<file path="config.mk">
export PLATFORM = asap7
export DESIGN_NAME = if_id_buffer
export DESIGN_NICKNAME = d
export VERILOG_FILES = /design/src/rtl/if_id_buffer_pkg.sv /design/src/rtl/if_id_buffer.sv
export SDC_FILE = /design/constraint.sdc
export NUM_CORES = 1
export LEC_CHECK = 0
export BUFFER_PORTS_ARGS = -buffer_cell BUFx4_ASAP7_75t_R
export CAP_MARGIN = 15
export CELL_PAD_IN_SITES_DETAIL_PLACEMENT = 1
export CELL_PAD_IN_SITES_GLOBAL_PLACEMENT = 1
export CORE_MARGIN = 1
export CORE_UTILIZATION = 30
export CORNER = WC
export CTS_CLUSTER_DIAMETER = 10
export DETAILED_ROUTE_END_ITERATION = 10
export HOLD_SLACK_MARGIN = 12.0
export PLACE_DENSITY_LB_ADDON = 0.1
export SLEW_MARGIN = 10
export SYNTH_ARGS = -nofsm -noshare
export SYNTH_HDL_FRONTEND = slang
export SYNTH_SLANG_ARGS = --single-unit
</file>
<file path="constraint.sdc">
# times in ps, capacitances in fF
create_clock -name Clk -period 1188 [get_ports Clk]
set_input_delay 59.4 -clock Clk [delete_from_list [all_inputs] [get_ports Clk]]
set_output_delay 59.4 -clock Clk [all_outputs]
set_load 5 [all_outputs]
</file>
<file path="src/rtl/if_id_buffer_pkg.sv">
// Shared CPU constants for the fetch/decode boundary.
// The PC-next logic and decode use the same values.
package if_id_buffer_pkg;

    localparam logic [31:0] NOP_INSTR = 32'h0000_0000;
    localparam int          PC_STEP   = 4;
    localparam int          SLOTS     = 2;

    typedef logic [1:0] count_t;

endpackage : if_id_buffer_pkg

</file>
<file path="src/rtl/if_id_buffer.sv">
// Two-entry in-order buffer of {PC, instruction} pairs between fetch and decode.
// InReady comes from registered state only, so it can drive the PC register enable.
module if_id_buffer #(
    parameter int            DW        = 32,
    parameter logic [DW-1:0] NOP_INSTR = DW'(if_id_buffer_pkg::NOP_INSTR)
) (
    input  logic          Clk,
    input  logic          Rst_n,
    input  logic          Flush,
    input  logic          InValid,
    input  logic [DW-1:0] PCin,
    input  logic [DW-1:0] InstrIn,
    output logic          InReady,
    output logic          OutValid,
    input  logic          OutReady,
    output logic [DW-1:0] OutPC,
    output logic [DW-1:0] OutPCPlus4,
    output logic [DW-1:0] OutInstr
);
    import if_id_buffer_pkg::*;

    count_t        count_q, count_d;
    logic          head_q, head_d;
    logic [DW-1:0] slot_pc_q    [SLOTS];
    logic [DW-1:0] slot_instr_q [SLOTS];

    logic push, pop, wr_idx;

    assign InReady  = (count_q != 2'd2) & Rst_n;
    assign OutValid = (count_q != 2'd0);

    assign push = InValid & InReady & ~Flush;
    assign pop  = OutValid & OutReady & ~Flush;

    // With one entry held the free slot is the other one; when empty it is the head.
    assign wr_idx = head_q ^ count_q[0];

    always_comb begin
        count_d = count_q;
        head_d  = head_q;
        if (Flush) begin
            count_d = 2'd0;
            head_d  = 1'b0;
        end else begin
            count_d = count_q + {1'b0, push} - {1'b0, pop};
            if (pop) head_d = ~head_q;
        end
    end

    // NOTE: reset is synchronous, so it lives inside the clocked block with no
    // edge on Rst_n; the two slots are small enough to clear here as well.
    always_ff @(posedge Clk) begin
        if (!Rst_n) begin
            count_q <= 2'd0;
            head_q  <= 1'b0;
            for (int i = 0; i < SLOTS; i++) begin
                slot_pc_q[i]    <= '0;
                slot_instr_q[i] <= NOP_INSTR;
            end
        end else begin
            count_q <= count_d;
            head_q  <= head_d;
            if (push) begin
                slot_pc_q[wr_idx]    <= PCin;
                slot_instr_q[wr_idx] <= InstrIn;
            end
        end
    end

    assign OutPC      = OutValid ? slot_pc_q[head_q]    : '0;
    assign OutInstr   = OutValid ? slot_instr_q[head_q] : NOP_INSTR;
    assign OutPCPlus4 = OutPC + DW'(PC_STEP);

endmodule : if_id_buffer

</file>
<file path="asap7_excerpts/config.mk">
# Excerpt of asap7/config.mk
# The design's config.mk overrides what is set with ?=.
export DONT_USE_CELLS          = *x1p*_ASAP7* *xp*_ASAP7*
export DONT_USE_CELLS          += SDF* ICG*
export IO_PLACER_H             ?= M4
export IO_PLACER_V             ?= M5
export PLACE_DENSITY ?= 0.60
export MIN_ROUTING_LAYER       ?= M2
export MIN_CLK_ROUTING_LAYER   ?= M4
export MAX_ROUTING_LAYER       ?= M7
</file>
<file path="asap7_excerpts/tech.lef">
# Excerpt of asap7/lef/asap7_tech_1x_201209.lef
LAYER M1
  TYPE ROUTING ;
  DIRECTION VERTICAL ;
  PITCH 0.036 ;
  WIDTH 0.018 ;
END M1
LAYER M2
  TYPE ROUTING ;
  DIRECTION HORIZONTAL ;
  WIDTH 0.018 ;
  PITCH 0.045 0.036 ;
END M2
LAYER M3
  TYPE ROUTING ;
  DIRECTION VERTICAL ;
  PITCH 0.036 ;
  WIDTH 0.018 ;
END M3
LAYER M4
  TYPE ROUTING ;
  DIRECTION HORIZONTAL ;
  PITCH 0.048 ;
  WIDTH 0.024 ;
END M4
LAYER M5
  TYPE ROUTING ;
  DIRECTION VERTICAL ;
  PITCH 0.048 ;
  WIDTH 0.024 ;
END M5
LAYER M6
  TYPE ROUTING ;
  DIRECTION HORIZONTAL ;
  PITCH 0.064 ;
  WIDTH 0.032 ;
END M6
LAYER M7
  TYPE ROUTING ;
  DIRECTION VERTICAL ;
  PITCH 0.064 ;
  WIDTH 0.032 ;
  TYPE ROUTING ;
  DIRECTION VERTICAL ;
END M7
# Excerpt of asap7/lef/asap7sc7p5t_28_R_1x_220121a.lef
SITE asap7sc7p5t
  CLASS CORE ;
  SIZE 0.054 BY 0.270 ;
END asap7sc7p5t
</file>
<file path="asap7_excerpts/setRC.tcl">
# Excerpt of asap7/setRC.tcl
# kohm/um and fF/um, for estimates until the routed wires are extracted.
set_layer_rc -layer M2 -resistance 4.62311E-02 -capacitance 1.84542E-01
set_layer_rc -layer M3 -resistance 3.63251E-02 -capacitance 1.53955E-01
set_layer_rc -layer M4 -resistance 2.03083E-02 -capacitance 1.89434E-01
set_layer_rc -layer M5 -resistance 1.93005E-02 -capacitance 1.71593E-01
set_layer_rc -layer M6 -resistance 1.18619E-02 -capacitance 1.76146E-01
set_layer_rc -layer M7 -resistance 1.25311E-02 -capacitance 1.47030E-01
set_wire_rc -signal -resistance 3.23151E-02 -capacitance 1.73323E-01
set_wire_rc -clock -resistance 5.13971E-02 -capacitance 1.44549E-01
</file>
<file path="asap7_excerpts/cells.lib">
/* Excerpt of the cell library that the flow read, with its values unchanged. Cells: for some kinds
   of gate, the type with the most total area after synthesis (run 1). Some cells of the worst setup
   path after synthesis (run 1) are included. Delay tables are given for some arcs of that path, cut
   to the rows and columns near its slews and loads. Of an arc's conditions, only those that set its
   delay on the path are kept. Units and nominal conditions, the same in each file, are given once.
   Other cells, attributes and tables are omitted. */
/* asap7/lib/NLDM/asap7sc7p5t_AO_RVT_SS_nldm_211120.lib.gz */
library (asap7sc7p5t_AO_RVT_SS_nldm_211120) {
  delay_model : table_lookup;
  capacitive_load_unit (1,ff);
  leakage_power_unit : "1pW";
  time_unit : "1ps";
  voltage_unit : "1V";
  input_threshold_pct_fall : 50;
  input_threshold_pct_rise : 50;
  nom_temperature : 100;
  nom_voltage : 0.63;
  output_threshold_pct_fall : 50;
  output_threshold_pct_rise : 50;
  slew_lower_threshold_pct_fall : 10;
  slew_lower_threshold_pct_rise : 10;
  slew_upper_threshold_pct_fall : 90;
  slew_upper_threshold_pct_rise : 90;
  operating_conditions (PVT_0P63V_100C) {
    process : 1;
    temperature : 100;
    voltage : 0.63;
  }
  cell (AO21x1_ASAP7_75t_R) {
    area : 0.08748;
    leakage_power () {
      value : 1595.57;
    }
    pin (Y) {
      direction : output;
      function : "(A1 * A2) + (B)";
    }
    pin (A1) {
      direction : input;
      capacitance : 0.514506;
      rise_capacitance : 0.514506;
      fall_capacitance : 0.50706;
    }
    pin (A2) {
      direction : input;
      capacitance : 0.528252;
      rise_capacitance : 0.528014;
      fall_capacitance : 0.528252;
    }
    pin (B) {
      direction : input;
      capacitance : 0.529141;
      rise_capacitance : 0.525341;
      fall_capacitance : 0.529141;
    }
  }
}
/* asap7/lib/NLDM/asap7sc7p5t_INVBUF_RVT_SS_nldm_220122.lib.gz */
library (asap7sc7p5t_INVBUF_RVT_SS_nldm_211120) {
  lu_table_template (delay_template_7x7_x1) {
    variable_1 : input_net_transition;
    variable_2 : total_output_net_capacitance;
  }
  cell (BUFx2_ASAP7_75t_R) {
    area : 0.0729;
    leakage_power () {
      value : 1885.9;
    }
    pin (Y) {
      direction : output;
      function : "A";
      timing () {
        related_pin : "A";
        timing_sense : positive_unate;
        timing_type : combinational;
        cell_rise (delay_template_7x7_x1) {
          index_1 ("40, 80");
          index_2 ("2.88, 5.76");
          values ( \
            "41.9959, 51.6744", \
            "52.3365, 62.1418" \
          );
        }
      }
    }
    pin (A) {
      direction : input;
      capacitance : 0.5065;
      rise_capacitance : 0.5065;
      fall_capacitance : 0.506375;
    }
  }
}
/* asap7/lib/NLDM/asap7sc7p5t_OA_RVT_SS_nldm_211120.lib.gz */
library (asap7sc7p5t_OA_RVT_SS_nldm_211120) {
  lu_table_template (delay_template_7x7_x1) {
    variable_1 : input_net_transition;
    variable_2 : total_output_net_capacitance;
  }
  cell (OA211x2_ASAP7_75t_R) {
    area : 0.11664;
    leakage_power () {
      value : 2244.72;
    }
    pin (Y) {
      direction : output;
      function : "(A1 * B * C) + (A2 * B * C)";
      timing () {
        related_pin : "B";
        timing_sense : positive_unate;
        timing_type : combinational;
        when : "(A1 * !A2 * C)";
        cell_rise (delay_template_7x7_x1) {
          index_1 ("20, 40, 80");
          index_2 ("1.44, 2.88");
          values ( \
            "42.9015, 49.4173", \
            "48.0849, 54.5806", \
            "56.939, 63.5229" \
          );
        }
      }
    }
    pin (A1) {
      direction : input;
      capacitance : 0.452518;
      rise_capacitance : 0.450054;
      fall_capacitance : 0.452518;
    }
    pin (A2) {
      direction : input;
      capacitance : 0.481403;
      rise_capacitance : 0.481403;
      fall_capacitance : 0.480953;
    }
    pin (B) {
      direction : input;
      capacitance : 0.364942;
      rise_capacitance : 0.364942;
      fall_capacitance : 0.359935;
    }
    pin (C) {
      direction : input;
      capacitance : 0.375156;
      rise_capacitance : 0.375156;
      fall_capacitance : 0.368269;
    }
  }
}
/* asap7/lib/NLDM/asap7sc7p5t_SEQ_RVT_SS_nldm_220123.lib */
library (asap7sc7p5t_SEQ_RVT_SS_nldm_220123) {
  lu_table_template (delay_template_7x7) {
    variable_1 : input_net_transition;
    variable_2 : total_output_net_capacitance;
  }
  cell (DFFHQNx1_ASAP7_75t_R) {
    area : 0.2916;
    leakage_power () {
      value : 3148.24;
    }
    pin (QN) {
      direction : output;
      function : "IQN";
      timing () {
        related_pin : "CLK";
        timing_sense : non_unate;
        timing_type : rising_edge;
        cell_fall (delay_template_7x7) {
          index_1 ("5, 10");
          index_2 ("2.88, 5.76, 11.52");
          values ( \
            "90.3294, 109.369, 140.568", \
            "92.1511, 111.196, 142.39" \
          );
        }
      }
    }
    pin (CLK) {
      direction : input;
      capacitance : 0.446638;
      rise_capacitance : 0.446567;
      fall_capacitance : 0.446638;
    }
    pin (D) {
      direction : input;
      capacitance : 0.524726;
      rise_capacitance : 0.524726;
      fall_capacitance : 0.518657;
    }
    ff (IQN,IQNN) {
      clocked_on : "CLK";
      next_state : "!D";
    }
  }
}
/* asap7/lib/NLDM/asap7sc7p5t_SIMPLE_RVT_SS_nldm_211120.lib.gz */
library (asap7sc7p5t_SIMPLE_RVT_SS_nldm_211120) {
  lu_table_template (delay_template_7x7_x1) {
    variable_1 : input_net_transition;
    variable_2 : total_output_net_capacitance;
  }
  cell (AND3x1_ASAP7_75t_R) {
    area : 0.08748;
    leakage_power () {
      value : 1507.8;
    }
    pin (Y) {
      direction : output;
      function : "(A * B * C)";
    }
    pin (A) {
      direction : input;
      capacitance : 0.548668;
      rise_capacitance : 0.547046;
      fall_capacitance : 0.548668;
    }
    pin (B) {
      direction : input;
      capacitance : 0.511133;
      rise_capacitance : 0.511133;
      fall_capacitance : 0.501984;
    }
    pin (C) {
      direction : input;
      capacitance : 0.510343;
      rise_capacitance : 0.510343;
      fall_capacitance : 0.499426;
    }
  }
  cell (NAND2x2_ASAP7_75t_R) {
    area : 0.1458;
    pin (Y) {
      direction : output;
      function : "(!A) + (!B)";
      timing () {
        related_pin : "A";
        timing_sense : negative_unate;
        timing_type : combinational;
        cell_rise (delay_template_7x7_x1) {
          index_1 ("20, 40, 80, 160");
          index_2 ("1.44, 2.88");
          values ( \
            "20.1572, 24.9434", \
            "26.9107, 32.4294", \
            "36.1558, 43.7543", \
            "49.1824, 59.5327" \
          );
        }
      }
    }
    pin (A) {
      direction : input;
      capacitance : 1.79122;
      rise_capacitance : 1.79122;
      fall_capacitance : 1.73033;
    }
    pin (B) {
      direction : input;
      capacitance : 1.91095;
      rise_capacitance : 1.91095;
      fall_capacitance : 1.90864;
    }
  }
  cell (XOR2x1_ASAP7_75t_R) {
    area : 0.17496;
    pin (Y) {
      direction : output;
      function : "(A * !B) + (!A * B)";
      timing () {
        related_pin : "B";
        timing_sense : positive_unate;
        timing_type : combinational;
        when : "!A";
        cell_rise (delay_template_7x7_x1) {
          index_1 ("20, 40");
          index_2 ("2.88, 5.76");
          values ( \
            "44.7181, 62.7635", \
            "50.3564, 68.565" \
          );
        }
      }
    }
    pin (A) {
      direction : input;
      capacitance : 1.40758;
      rise_capacitance : 1.40758;
      fall_capacitance : 1.39127;
    }
    pin (B) {
      direction : input;
      capacitance : 1.41527;
      rise_capacitance : 1.41527;
      fall_capacitance : 1.36887;
    }
  }
}
</file>
---- Word level (Yosys, flattened, before mapping) ----
Memories as Yosys holds them, arrays and structs flattened. A register that Yosys moved wholly into a read port is not among the register bits.
Cells that the tools add are included.
word-level totals
  flip-flop bits (word level) ............. 3
  bits in latches ......................... 0
  RAM bits ................................ 128
  bits in read-only memories .............. 0
  input bits .............................. 69
  output and inout port bits .............. 98
  logic and storage cells ................. 37
  memories kept ........................... 2
cells by class
  add/subtract/negate cells ............... 3
  multipliers ............................. 0
  divide/modulo/power cells ............... 0
  $lt $le $gt $ge ......................... 0
  equal/unequal tests ..................... 1
  shifts and indexed selects .............. 0
  muxes and demuxes ....................... 16
  bitwise logic cells ..................... 9
  reductions and logical operators ........ 4
memory list
  memory        words  width  rd ports  clocked after memory_dff  wr ports  RTL line            text
  slot_instr_q  2      32     1         1                         2         if_id_buffer.sv:25  logic [DW-1:0] slot_instr_q [SLOTS];
  slot_pc_q     2      32     1         1                         2         if_id_buffer.sv:24  logic [DW-1:0] slot_pc_q [SLOTS];
operator list
  cell                     count
  $mux W32                 4
  $reduce_or A32 Y1        2
  $add A32 B3 Y32 const B  1
  $mux W1                  12
  $and A1 B1 Y1            5
  $not A1 Y1               3
  $add A2 B1 Y2            1
  $ne A2 B2 Y1 const B     1
  $reduce_bool A2 Y1       1
  $reduce_or A2 Y1         1
  $sub A2 B1 Y2            1
  $xor A1 B1 Y1            1

---- Depth between registers and ports, before layout ----
Gate-level depths: netlist (run 1).
  depth in word-level cells ............... 9
  mapped depth ............................ 10

---- Worst setup path after synthesis (run 1) ----
OpenSTA, ideal clock, no wires.
  path kind ............................... register to output
  start ................................... register count_q[1]
  end ..................................... output port OutPCPlus4[21]
  arrival ................................. 504.1 ps
  data required time ...................... 1128.6 ps
  setup slack ............................. 624.5 ps
  stages on the path, launching flop included .. 10
  cells stage by stage .................... DFFHQNx1 > NAND2x2 > BUFx2 > OA211x2 > BUFx3 > AND4x1 > AND3x4 > BUFx6f > AND3x1 > XOR2x1
between the ends
  word-level cells in the longest chain between the ends .. 3
RTL lines
  element                 RTL line            text
  from (decl)             if_id_buffer.sv:22  count_t count_q, count_d;
  from (signal assigned)  if_id_buffer.sv:61  count_q <= count_d;
  $reduce_bool A2 Y1      if_id_buffer.sv:30  assign OutValid = (count_q != 2'd0);
  $mux W32                if_id_buffer.sv:70  assign OutPC = OutValid ? slot_pc_q[head_q] : '0;
  named net OutPC[9]      if_id_buffer.sv:16  output logic [DW-1:0] OutPC,
  $add A32 B3 Y32         if_id_buffer.sv:72  assign OutPCPlus4 = OutPC + DW'(PC_STEP);
  to (decl)               if_id_buffer.sv:17  output logic [DW-1:0] OutPCPlus4,
The timed path passes the listed nets, and every way through them passes these cells.

---- Cells and area after synthesis (run 1), for the excerpt's cell types ----
instances and area
  cell type                      count  area (um2)
  DFFHQNx1                       132    38.491
  AND3x1                         149    13.035
  AO21x1                         135    11.810
  OA211x2                        64     7.465
  BUFx2                          101    7.363
  XOR2x1                         8      1.400
  NAND2x2                        1      0.146
  types not in the excerpt (20)  294    22.584
  all cells                      884    102.293

---- Cell delays on the worst setup path before layout (run 1) ----
OpenSTA, ideal clock, no wires.
start of the path
  path kind ............................... register to output
  launch clock arrival .................... 0.0 ps
arc by arc
  cell type  pins       edges         input slew (ps)  fanout  output load (fF)  cell delay (ps)  arrival at the output (ps)
  DFFHQNx1   CLK to QN  rise to fall  0.0              5       3.81              94.6             94.6
  NAND2x2    A to Y     fall to rise  63.6             6       2.47              37.2             131.8
  BUFx2      A to Y     rise to rise  40.7             10      3.65              44.8             176.6
  OA211x2    B to Y     rise to rise  32.2             1       0.59              42.2             218.8
  BUFx3      A to Y     rise to rise  16.7             6       8.18              41.7             260.4
  AND4x1     B to Y     rise to rise  44.6             3       1.89              60.2             320.6
  AND3x4     B to Y     rise to rise  39.3             4       2.68              47.8             368.5
  BUFx6f     A to Y     rise to rise  22.2             10      6.34              31.2             399.7
  AND3x1     C to Y     rise to rise  21.3             1       1.42              43.4             443.1
  XOR2x1     B to Y     rise to rise  30.3             1       5.00              61.0             504.1
at the end point
  arrival ................................. 504.1 ps
  data required time ...................... 1128.6 ps
  setup slack ............................. 624.5 ps

==> summary.md, run 1 <==
| Metric | Value |
|---|---|
| Status | finished, final reports clean |
| First-pass iteration count of the detailed router | 4 |
| Ports | 167 |
| DRC | 0 |
| Diodes inserted | 0 |
| WS Path Type | flop to output port |
| Setup_tns | 0 ps |
| P_sw | 57.4 µW |
| Slew headroom | 24.5% |
| Power Internal | 196 µW |
| R2r worst-path depth | 8 |
| Cell taking the most area after synthesis | DFFHQNx1 |
| Final layout net count | 1152 |
| FF+latch area | 38.5 µm² |
| Synthesis-to-layout area growth | 25.7% |
| Clk_skew | 8.26 ps |
| Hold path endpoint | count_q[1] |
| Iteration-0 DRC Markers | 217 |
| Final antenna-violating net count | 0 |
| Root Driver | BUFx4 |
| P per Cell Area | 1990 nW/µm² |
| Area of the die | 419 µm² |
| DP Wirelength | 1640 µm |
| TritonCTS Buffers | 17 |
| RR Startpoint | count_q[1] |
| Clock slew at reported path FFs | 22 ps |
| Hold path depth | 4 |
| Starting Density | 30.3% |
| Synth Instances | 884 |
| Routability cong. | 0.530 |
| Clock power frac | 42.3% |
| # rows | 68 |
| Final core utilization | 38.0% |
| Area of the multi-input gates | 47.5 µm² |
| H-Tree Level Count | 4 |
| First-pass GRT wire length | 4040 µm |
| Mean area per synthesized cell | 0.116 µm² |
| WL per Instance | 2.13 µm |
| CP endpoint kind | output port |
| IO buf count | 166 |
| LEAKAGE | 1990 nW |
| Clock Latency Late Sink | 124 ps |
| Final Hold Viols | 0 |
| Share of power burned in registers | 43.9% |
| Library cells used by synthesis | 27 |
| CTS tree | built |
| Die span in x | 20.5 µm |
| Post-synthesis sequential area ratio | 37.6% |
| Hold Path Class | primary input to flop |
| Combinational share of power | 13.8% |
| Synthesized cell area | 102 µm² |
| Vias in the first global route | 7899 |
| Final Slew Violations | 0 |
| Core Area | 338 µm² |
| HP Start | InValid |
| Crit path arrival time | 803 ps |
| Largest cells by area after synthesis | DFFHQNx1 (38%), AND3x1 (13%), AO21x1 (12%), OA211x2 (7.3%), BUFx2 (7.2%) |
| Max Root-Sink Buffers | 2 |
| Placed cells | 1067 |
| Pin count of the biggest net entering global routing | 78 |
| Worst R2R Setup Slack | 426 ps |
| Post-synth top area share | 37.6% |
| Die Ht | 20.5 µm |
| Period minus WS final | 863 ps |
| Fillers | 2120 |
| Sw frac | 22.5% |
| RSZ-0062 raised after global routing | false |
| Startpoint types | flop |
| Non-filler instance count after layout | 1227 |
| Ys Warns | 1 |
| Worst EP required | 1129 ps |
| Worst vdd ir | 0.711 mV |
| Clock tree sinks | 132 |
| Total congestion overflow | 0 |
| Actual slew at the worst max-slew pin | 241 ps |
| Max Freq | 1.16 GHz |
| Vias | 8003 |
| Setup violators final | 0 |
| Routed WL | 2610 µm |
| Layout cell share with drive strength beyond 1 | 40.3% |
| GRT Overall Usage | 7.66% |
| Via density | 6.52 |
| Pwr Total | 255 µW |
| Max-capacitance violation count | 0 |
| Syn nets | 953 |
| R2r endpoint | slot_pc_q[0][9] |
| Tcrit/Tclk final | 72.6% |
| Number of synthesized register bits | 132 |
| Crit Path Max Fanout | 77 |
## per-stage QoR
stage | hold WS, ps | setup slack, ps | cell area [µm²]
final | 23.7 | 325 | 129
after global routing | 15.3 | 290 | 129
after CTS | 15.8 | 319 | 128
after detailed placement | 111 | 416 | 114
after global placement | 111 | 426 | 114
after floorplan | 72.1 | 625 | 102
## cells by family (layout without fill, tap and decap cells)
family,after synthesis,after routing,share of synthesized area [%]
AOI/OAI and AO/OA,209,209,20.0
and+or+nand+nor,255,255,22.4
DFF,132,132,37.6
buffers and inverters,263,470,16.0
xor gates and xnor gates,25,25,4.03
## area by class of cell
class	instances	area share [%]
clock buffer	26	3.92
timing repair buffer	308	21.5
sequential	132	30.0
clock inverter	1	0.0567
tap	136	3.08
inverter	135	4.59
multi-input combinational	489	36.9
## how the worst max path moves through the flow
stage | from | cells after the start | slack (ps) | end
2_1_floorplan | count_q[1] | 9 | 625 | OutPCPlus4[21]
5_1_grt | flop | 8 | 290 | OutPCPlus4[27]
4_1_cts | flop | 8 | 319 | OutPCPlus4[27]
3_3_place_gp | count_q[0] | 8 | 426 | slot_pc_q[0][9]
3_5_place_dp | count_q[1] | 8 | 416 | slot_pc_q[0][28]
6_report | flop | 8 | 325 | OutPCPlus4[27]
## worst max-delay path, cell delays in order, from the launching register on
cell and delay [ps]:
DFFHQNx3 162, BUFx5 123, NAND2x1 38, OA211x2 61
AND4x1 76, AND3x4 59, AND4x1 55, XOR2x1 34
BUFx4 46
## synth_stat cells, drive strengths merged
master and count:
AND2 11, AND3 151, AND4 10, AND5 1, AO21 135, AO32 1
AOI21 1, BUF 128, DFFHQN 132, INV 135, NAND2 76, NOR2 3
NOR3 2, OA21 6, OA211 64, OA22 2, OR3 1, XNOR2 6
XOR2 19
## metal layers
metal	wire length, µm	global-route usage (%)	up-vias	part of all wire (%)
M1	-	-	3237	-
M2	1140	17.4	4382	43
M3	1240	15.4	303	47
M4	166	2.55	81	6.4
M5	72	1.83	0	2.8
M6	0	0	0	0
M7	0	0	-	0
## sequential cells by signal (all words and copies together) (netlist names), named ones only
register,flops
count_q,2
head_q,1
slot_instr_q,64
slot_pc_q,64
## power by group through the flow
stage               sequential [mW]  clock [mW]  combinational [mW]
floorplan                     0.115           0              0.0211
CTS                           0.112       0.110              0.0356
global route                  0.112       0.114              0.0372
detailed placement            0.116           0              0.0297
global placement              0.116           0              0.0296
finish                        0.112       0.108              0.0352
## what timing repair did
| item | 4_1_cts | 5_1_grt |
|---|---|---|
| hold buffers | 131 | 0 |
| setup buffers | 0 | 0 |
| endpoints found under the hold margin | 130 | 0 |
| resized for setup | 0 | 0 |
## cells in the final DEF, fill, tap and decap left out, drive strengths merged
cell,Yosys,final
AND2,11,11
AND3,151,151
AND4,10,10
AND5,1,1
AO21,135,135
AO32,1,1
AOI21,1,1
BUF,128,334
DFFHQN,132,132
INV,135,136
NAND2,76,76
NOR2,3,3
NOR3,2,2
OA21,6,6
OA211,64,64
OA22,2,2
OR3,1,1
XNOR2,6,6
XOR2,19,19
(Power assumes the default switching activity.)
==> run 2, diff against run 1 <==
ABC_AREA = 1   (was not set)
clock period = 822 ps   (was 1188 ps; I/O delays follow)
==> run 2 against run 1 <==
Synthesized area grew 1.2%. Clock skew shrank 1.6 ps. Total power grew 47%. Clock power grew 56%. Final area grew 8.0%. Non-clock buffer count grew 41. Hold slack lost 7.0 ps. Synthesized cell count shrank 12%. Highest routed layer unchanged.
==> summary.md, run 2 <==
| Metric | Value |
|---|---|
| Status | finished, final reports clean (unchanged) |
| Final core utilization | 40.8% (was 38.0%) |
| Vias in the first global route | 7777 (was 7899) |
| Hold path depth | 5 (was 4) |
| Pwr Total | 376 µW (was 255 µW) |
| Layout cell share with drive strength beyond 1 | 41.8% (was 40.3%) |
| Clock power frac | 44.9% (was 42.3%) |
| Tcrit/Tclk final | 94.7% |
| Total congestion overflow | 0 (unchanged) |
| Clock tree sinks | 132 (unchanged) |
| Final Slew Violations | 0 (unchanged) |
| Routed wl M3 | 1250 µm (was 1240 µm) |
| Max-capacitance violation count | 0 (unchanged) |
| Mean area per synthesized cell | 0.134 µm² (was 0.116 µm²) |
| LEAKAGE | 1970 nW (was 1990 nW) |
| Asr flop ratio synth | 0% (unchanged) |
| DP Wirelength | 1830 µm (was 1640 µm) |
| IO buf count | 166 (unchanged) |
| H-Tree Level Count | 4 (unchanged) |
| Ys Warns | 1 (unchanged) |
| Die Ht | 20.6 µm (was 20.5 µm) |
| Max Root-Sink Buffers | 2 (unchanged) |
| Sw frac | 23.1% (was 22.5%) |
| Crit Path Max Fanout | 39 (was 77) |
| Routed WL | 2700 µm (was 2610 µm) |
| Core Area | 340 µm² (was 338 µm²) |
| Hold path endpoint | slot_pc_q[0][15] (was count_q[1]) |
| Most frequent cells in the layout | BUFx2 (177), BUFx4 (167), DFFHQNx1 (131) (was BUFx4 (167), AND3x1 (149), BUFx2 (137)) |
| Post-synthesis sequential area ratio | 37.2% (was 37.6%) |
| Final Hold Viols | 0 (unchanged) |
| GRT Overall Usage | 7.86% (was 7.66%) |
| Via density | 6.27 (was 6.52) |
| WL per Instance | 2.18 µm (was 2.13 µm) |
| CP endpoint kind | output port (unchanged) |
| Post-synth top area share | 37.2% (was 37.6%) |
| R2r endpoint | slot_instr_q[0][23] (was slot_pc_q[0][9]) |
| RR Startpoint | count_q[0] (was count_q[1]) |
| Most common cell in the netlist | DFFHQNx1 (was AND3x1) |
| Synthesized cell area | 104 µm² (was 102 µm²) |
| CTS tree | built (unchanged) |
| Startpoint types | flop (unchanged) |
| Combinational share of power | 12.1% (was 13.8%) |
| Routed M2 length | 1180 µm (was 1140 µm) |
| RSZ-0062 raised after global routing | false (unchanged) |
| Iteration-0 DRC Markers | 100 (was 217) |
| Pin count of the biggest net entering global routing | 65 (was 78) |
| Syn nets | 844 (was 953) |
| Final antenna-violating net count | 0 (unchanged) |
| First-pass iteration count of the detailed router | 3 (was 4) |
| Crit-path slowest cell | DFFHQNx3 (unchanged) |
| TritonCTS Buffers | 17 (unchanged) |
| Primary FF master, synth | DFFHQNx1 (unchanged) |
| Max Freq | 1.28 GHz |
| Crit path arrival time | 737 ps (was 803 ps) |
| Max stage delay on crit path | 157 ps (was 162 ps) |
| Vias | 7767 (was 8003) |
| HP Start | PCin[15] (was InValid) |
| Largest cells by area after synthesis | DFFHQNx1 (37%), OAI22x1 (18%), AOI21x1 (7.9%), NOR2x1 (6.5%), NAND2x1 (5.1%) (was DFFHQNx1 (38%), AND3x1 (13%), AO21x1 (12%), OA211x2 (7.3%), BUFx2 (7.2%)) |
| First-pass GRT wire length | 4190 µm (was 4040 µm) |
| Clock slew at reported path FFs | 22 ps (about the same) |
| Number of synthesized register bits | 132 (unchanged) |
| Tightest hold margin | 16.7 ps (was 23.7 ps) |
| Period minus WS final | 778 ps |
| CP cell instances | BUFx5 -> OR2x2 -> AOI21x1 -> NAND2x1 -> NOR2x1 -> NAND2x1 -> NOR2x1 -> AND2x2 -> NOR2x2 -> BUFx4 (was BUFx5 -> NAND2x1 -> OA211x2 -> AND4x1 -> AND3x4 -> AND4x1 -> XOR2x1 -> BUFx4) |
| Clk_skew | 6.64 ps (was 8.26 ps) |
| Largest regs | slot_instr_q x64, slot_pc_q x64, count_q x2 (unchanged) |
| Routability cong. | 0.537 (was 0.530) |
| P per Cell Area | 2710 nW/µm² (was 1990 nW/µm²) |
| Slew headroom | 26.9% (was 24.5%) |
| P_sw | 86.8 µW (was 57.4 µW) |
| Setup violators final | 0 (unchanged) |
| Die span in x | 20.6 µm (was 20.5 µm) |
| Final layout net count | 1161 (was 1152) |
| # rows | 68 (unchanged) |
| Root Driver | BUFx4 (unchanged) |
| Actual slew at the worst max-slew pin | 234 ps (was 241 ps) |
| WS Path Type | flop to output port (unchanged) |
| Diodes inserted | 0 (unchanged) |
| Setup_tns | 0 ps (unchanged) |
| Starting Density | 30.4% (was 30.3%) |
| Clock Latency Late Sink | 124 ps (about the same) |
| Area of the die | 423 µm² (was 419 µm²) |
| Library cells used by synthesis | 28 (was 27) |
| Power Internal | 288 µW (was 196 µW) |
| Ports | 167 (unchanged) |
| Hold Path Class | primary input to flop (unchanged) |
| Most common cell after layout, fill and taps aside | BUFx2 (was BUFx4) |
| Wire length on M4 | 185 µm (was 166 µm) |
| Cell taking the most area after synthesis | DFFHQNx1 (unchanged) |
| Worst R2R Setup Slack | 190 ps (was 426 ps) |
| Synthesis-to-layout area growth | 34.1% (was 25.7%) |
| R2r worst-path depth | 8 (unchanged) |
| Worst EP required | 781 ps (was 1129 ps) |
| Commonest cells in the netlist | DFFHQNx1 (132), OAI22x1 (128), INVx1 (118), NOR2x1 (77), AOI21x1 (70) (was AND3x1 (149), AO21x1 (135), INVx1 (135), DFFHQNx1 (132), BUFx2 (101)) |
| Share of power burned in registers | 43.0% (was 43.9%) |
| DRC | 0 (unchanged) |
| Synth Instances | 775 (was 884) |
| Worst vdd ir | 1.24 mV (was 0.711 mV) |
[run 2: layout make-up]
class	instances	area (µm²)
well taps	136	3.97
clock inverters	4	0.321
flip-flops and latches	132	38.5
repair buffers	349	30.6
clock buffers	26	5.38
inverters	121	5.42
fillers	2143	201
multi-input cells	471	54.6
[run 2: logic make-up after synthesis]
| kind of cell | synth area share (%) |
|---|---|
| AO/OA/AOI/OAI | 30.5 |
| XOR/XNOR | 2.96 |
| buffers and inverters | 10.0 |
| flip-flops | 37.2 |
| AND/OR/NAND/NOR | 19.3 |
[run 2: worst max path at each step]
| stage | startpoint | to | depth (start not counted) |
|---|---|---|---|
| global route | flop | OutPCPlus4[30] | 10 |
| detailed placement | flop | OutPCPlus4[26] | 10 |
| CTS | flop | OutPCPlus4[26] | 10 |
| floorplan | flop | OutPCPlus4[13] | 10 |
| finish | flop | OutPCPlus4[26] | 10 |
| global placement | flop | OutPCPlus4[29] | 10 |
[run 2: power by group through the flow]
stage	clock network, mW	registers [mW]	logic (mW)
after floorplan	0	0.166	0.0245
after global placement	0	0.167	0.0352
after detailed placement	0	0.167	0.0351
after CTS	0.172	0.162	0.0446
after global routing	0.177	0.162	0.0480
final	0.169	0.162	0.0456
[run 2: critical path: cells and delay by family, from the launching register on]
| kind | cells | cell delay, ps |
|---|---|---|
| compound gates | 1 | 41 |
| buf+inv | 2 | 140 |
| flops | 1 | 157 |
| simple gates | 7 | 252 |
[run 2: metal layers]
| layer | track usage [%] | part of all wire (%) |
|---|---|---|
| M2 | 18.1 | 44 |
| M3 | 14.9 | 46 |
| M4 | 3.13 | 6.9 |
| M5 | 2.19 | 3.1 |
| M6 | 0 | 0 |
| M7 | 0 | 0 |
[run 2: repair_timing]
action | 4_1_cts | 5_1_grt
resized for setup | 0 | 0
setup endpoints to repair | 0 | 0
hold buffers | 152 | 20
setup buffers | 0 | 0
hold endpoints to repair | 130 | 35
[run 2: through the flow]
| stage | worst slack (ps) | instances | instance area, µm² |
|---|---|---|---|
| floorplan | 323 | 775 | 104 |
| global placement | 177 | 1037 | 121 |
| detailed placement | 180 | 1037 | 121 |
| CTS | 40.3 | 1219 | 137 |
| global route | 7.76 | 1239 | 139 |
| finish | 43.6 | 1239 | 139 |
==> run 3, diff against run 2 <==
PLACE_DENSITY_LB_ADDON = 0.2   (was 0.1)
==> run 3 against run 2 <==
Worst setup slack gained 22 ps. Maximum frequency up 2.9%. Flip-flop and latch count unchanged. Die area unchanged.
==> summary.md, run 3 (same netlist as run 2, synthesis figures left out) <==
| Metric | Value |
|---|---|
| Crit path arrival time | 715 ps (was 737 ps) |
| Vias | 7869 (was 7767) |
| Root Driver | BUFx4 (unchanged) |
| RR Startpoint | count_q[0] (unchanged) |
| Pin count of the biggest net entering global routing | 65 (unchanged) |
| Max-capacitance violation count | 0 (unchanged) |
| Layout cell share with drive strength beyond 1 | 40.8% (was 41.8%) |
| Fillers | 2104 (was 2143) |
| DP Wirelength | 1830 µm (about the same) |
| Area of the multi-input gates | 54.6 µm² (unchanged) |
| DRC | 0 (unchanged) |
| Largest regs | slot_instr_q x64, slot_pc_q x64, count_q x2 (unchanged) |
| First-pass iteration count of the detailed router | 3 (unchanged) |
| Ports | 167 (unchanged) |
| Placed cells | 1035 (was 1037) |
| HP Start | PCin[16] (was PCin[15]) |
| Clock slew at reported path FFs | 26 ps (was 22 ps) |
| Clock tree sinks | 132 (unchanged) |
| Max Root-Sink Buffers | 2 (unchanged) |
| CP endpoint kind | output port (unchanged) |
| Crit Path Max Fanout | 22 (was 39) |
| Setup violators final | 0 (unchanged) |
| Most common cell after layout, fill and taps aside | BUFx4 (was BUFx2) |
| Diodes inserted | 0 (unchanged) |
| LEAKAGE | 1960 nW (was 1970 nW) |
| WS Path Type | flop to output port (unchanged) |
| Vias in the first global route | 7978 (was 7777) |
| Die span in x | 20.6 µm (unchanged) |
| Total congestion overflow | 0 (unchanged) |
| Iteration-0 DRC Markers | 46 (was 100) |
| Clock Latency Late Sink | 126 ps (was 124 ps) |
| Pwr Total | 380 µW (was 376 µW) |
| Hold Path Class | primary input to flop (unchanged) |
| Area of the die | 423 µm² (unchanged) |
| Startpoint types | flop (unchanged) |
| RSZ-0062 raised after global routing | false (unchanged) |
| Final Hold Viols | 0 (unchanged) |
| Via density | 6.44 (was 6.27) |
| Most frequent cells in the layout | BUFx4 (167), BUFx2 (156), DFFHQNx1 (131) (was BUFx2 (177), BUFx4 (167), DFFHQNx1 (131)) |
| Max Freq | 1.32 GHz (was 1.28 GHz) |
| Worst EP required | 781 ps (about the same) |
| GRT Overall Usage | 7.84% (was 7.86%) |
| WL per Instance | 2.21 µm (was 2.18 µm) |
| IO buf count | 166 (unchanged) |
| Final layout net count | 1141 (was 1161) |
| TritonCTS Buffers | 17 (unchanged) |
| Core Area | 340 µm² (unchanged) |
| Setup_tns | 0 ps (unchanged) |
| Status | finished, final reports clean (unchanged) |
| Synthesis-to-layout area growth | 34.5% (was 34.1%) |
| Final antenna-violating net count | 0 (unchanged) |
| First-pass GRT wire length | 4220 µm (was 4190 µm) |
| Clk_skew | 10.6 ps (was 6.64 ps) |
| Non-filler instance count after layout | 1221 (was 1239) |
| FF+latch area | 38.5 µm² (unchanged) |
| Routed WL | 2700 µm (about the same) |
| Period minus WS final | 756 ps (was 778 ps) |
| Die Ht | 20.6 µm (unchanged) |
| Worst vdd ir | 1.18 mV (was 1.24 mV) |
| Tcrit/Tclk final | 92.0% (was 94.7%) |
| Starting Density | 30.4% (unchanged) |
| CTS tree | built (unchanged) |
| Actual slew at the worst max-slew pin | 255 ps (was 234 ps) |
| Post-CTS resize count | 0 (unchanged) |
| Slew headroom | 20.4% (was 26.9%) |
| H-Tree Level Count | 4 (unchanged) |
| P per Cell Area | 2730 nW/µm² (was 2710 nW/µm²) |
| Routability cong. | 0.523 (was 0.537) |
| Final Slew Violations | 0 (unchanged) |
| # rows | 68 (unchanged) |
run 3: changes by cell type in the layout (fill, tap and decap cells not counted):
cell,before,now
BUFx3,3,1
CKINVDCx8,0,3
BUFx5,4,1
BUFx2,177,156
INVx6,0,2
BUFx4f,3,0
CKINVDCx6p67,0,1
BUFx24,3,2
BUFx6f,1,5
CKINVDCx5p33,0,4
INVx3,3,1
run 3: path summary, 6_finish.rpt:
check	endpoint	slack (ps)	depth (start not counted)
setup / recovery	OutPCPlus4[21]	66	10
hold / removal	slot_pc_q[0][16]	18	5
setup reg to reg	slot_instr_q[0][5]	172	8
hold reg to reg	slot_instr_q[1][15]	77	1
run 3: per-layer routing:
layer	wire length, µm	share of wire [%]	track usage [%]	vias to the layer above
M5	93	3.4	2.19	2
M1	-	-	-	3142
M4	158	5.8	2.24	88
M3	1300	48	15.5	329
M7	0	0	0	-
M2	1150	43	18.1	4308
M6	0	0	0	0
run 3: final cells by class:
| type | instances | area share (%) |
|---|---|---|
| clock buffer | 20 | 3.19 |
| tap | 136 | 2.85 |
| clock inverter | 12 | 2.16 |
| sequential | 132 | 27.7 |
| multi-input combinational | 471 | 39.2 |
| timing repair buffer | 329 | 21.0 |
| inverter | 121 | 3.90 |
run 3: worst max-delay path: stages, from the launching register on:
cell      delay, ps
DFFHQNx3        145
BUFx3            96
NOR2x1           46
OAI21x1          43
NOR2x1           35
AND2x2           43
NAND2x2          35
NOR2x2           38
AND2x2           43
NOR2x2           15
BUFx4            44
run 3: timing repair:
item                                    4_1_cts  5_1_grt
endpoints found under the hold margin       131       14
endpoints found under the setup margin        0       10
setup buffers                                 0        1
hold buffers                                144        9
run 3: power breakdown:
part           switching [mW]  internal, mW  leakage, nW  total [mW]
sequential            0.00433         0.157          342       0.161
combinational          0.0218        0.0212         1500      0.0445
clock                  0.0743        0.0992          119       0.174
total                   0.100         0.277         1960       0.380
run 3: through the flow:
step                      hold WS, ps  setup WS [ps]  utilization, %  area [µm²]
after global placement           77.1            166            35.4         120
after global routing             12.2           24.3            40.9         139
after detailed placement         76.8            161            35.4         120
after floorplan                  55.0            323               -         104
after CTS                        12.2           24.3            40.7         138
final                            17.7           65.7            40.9         139
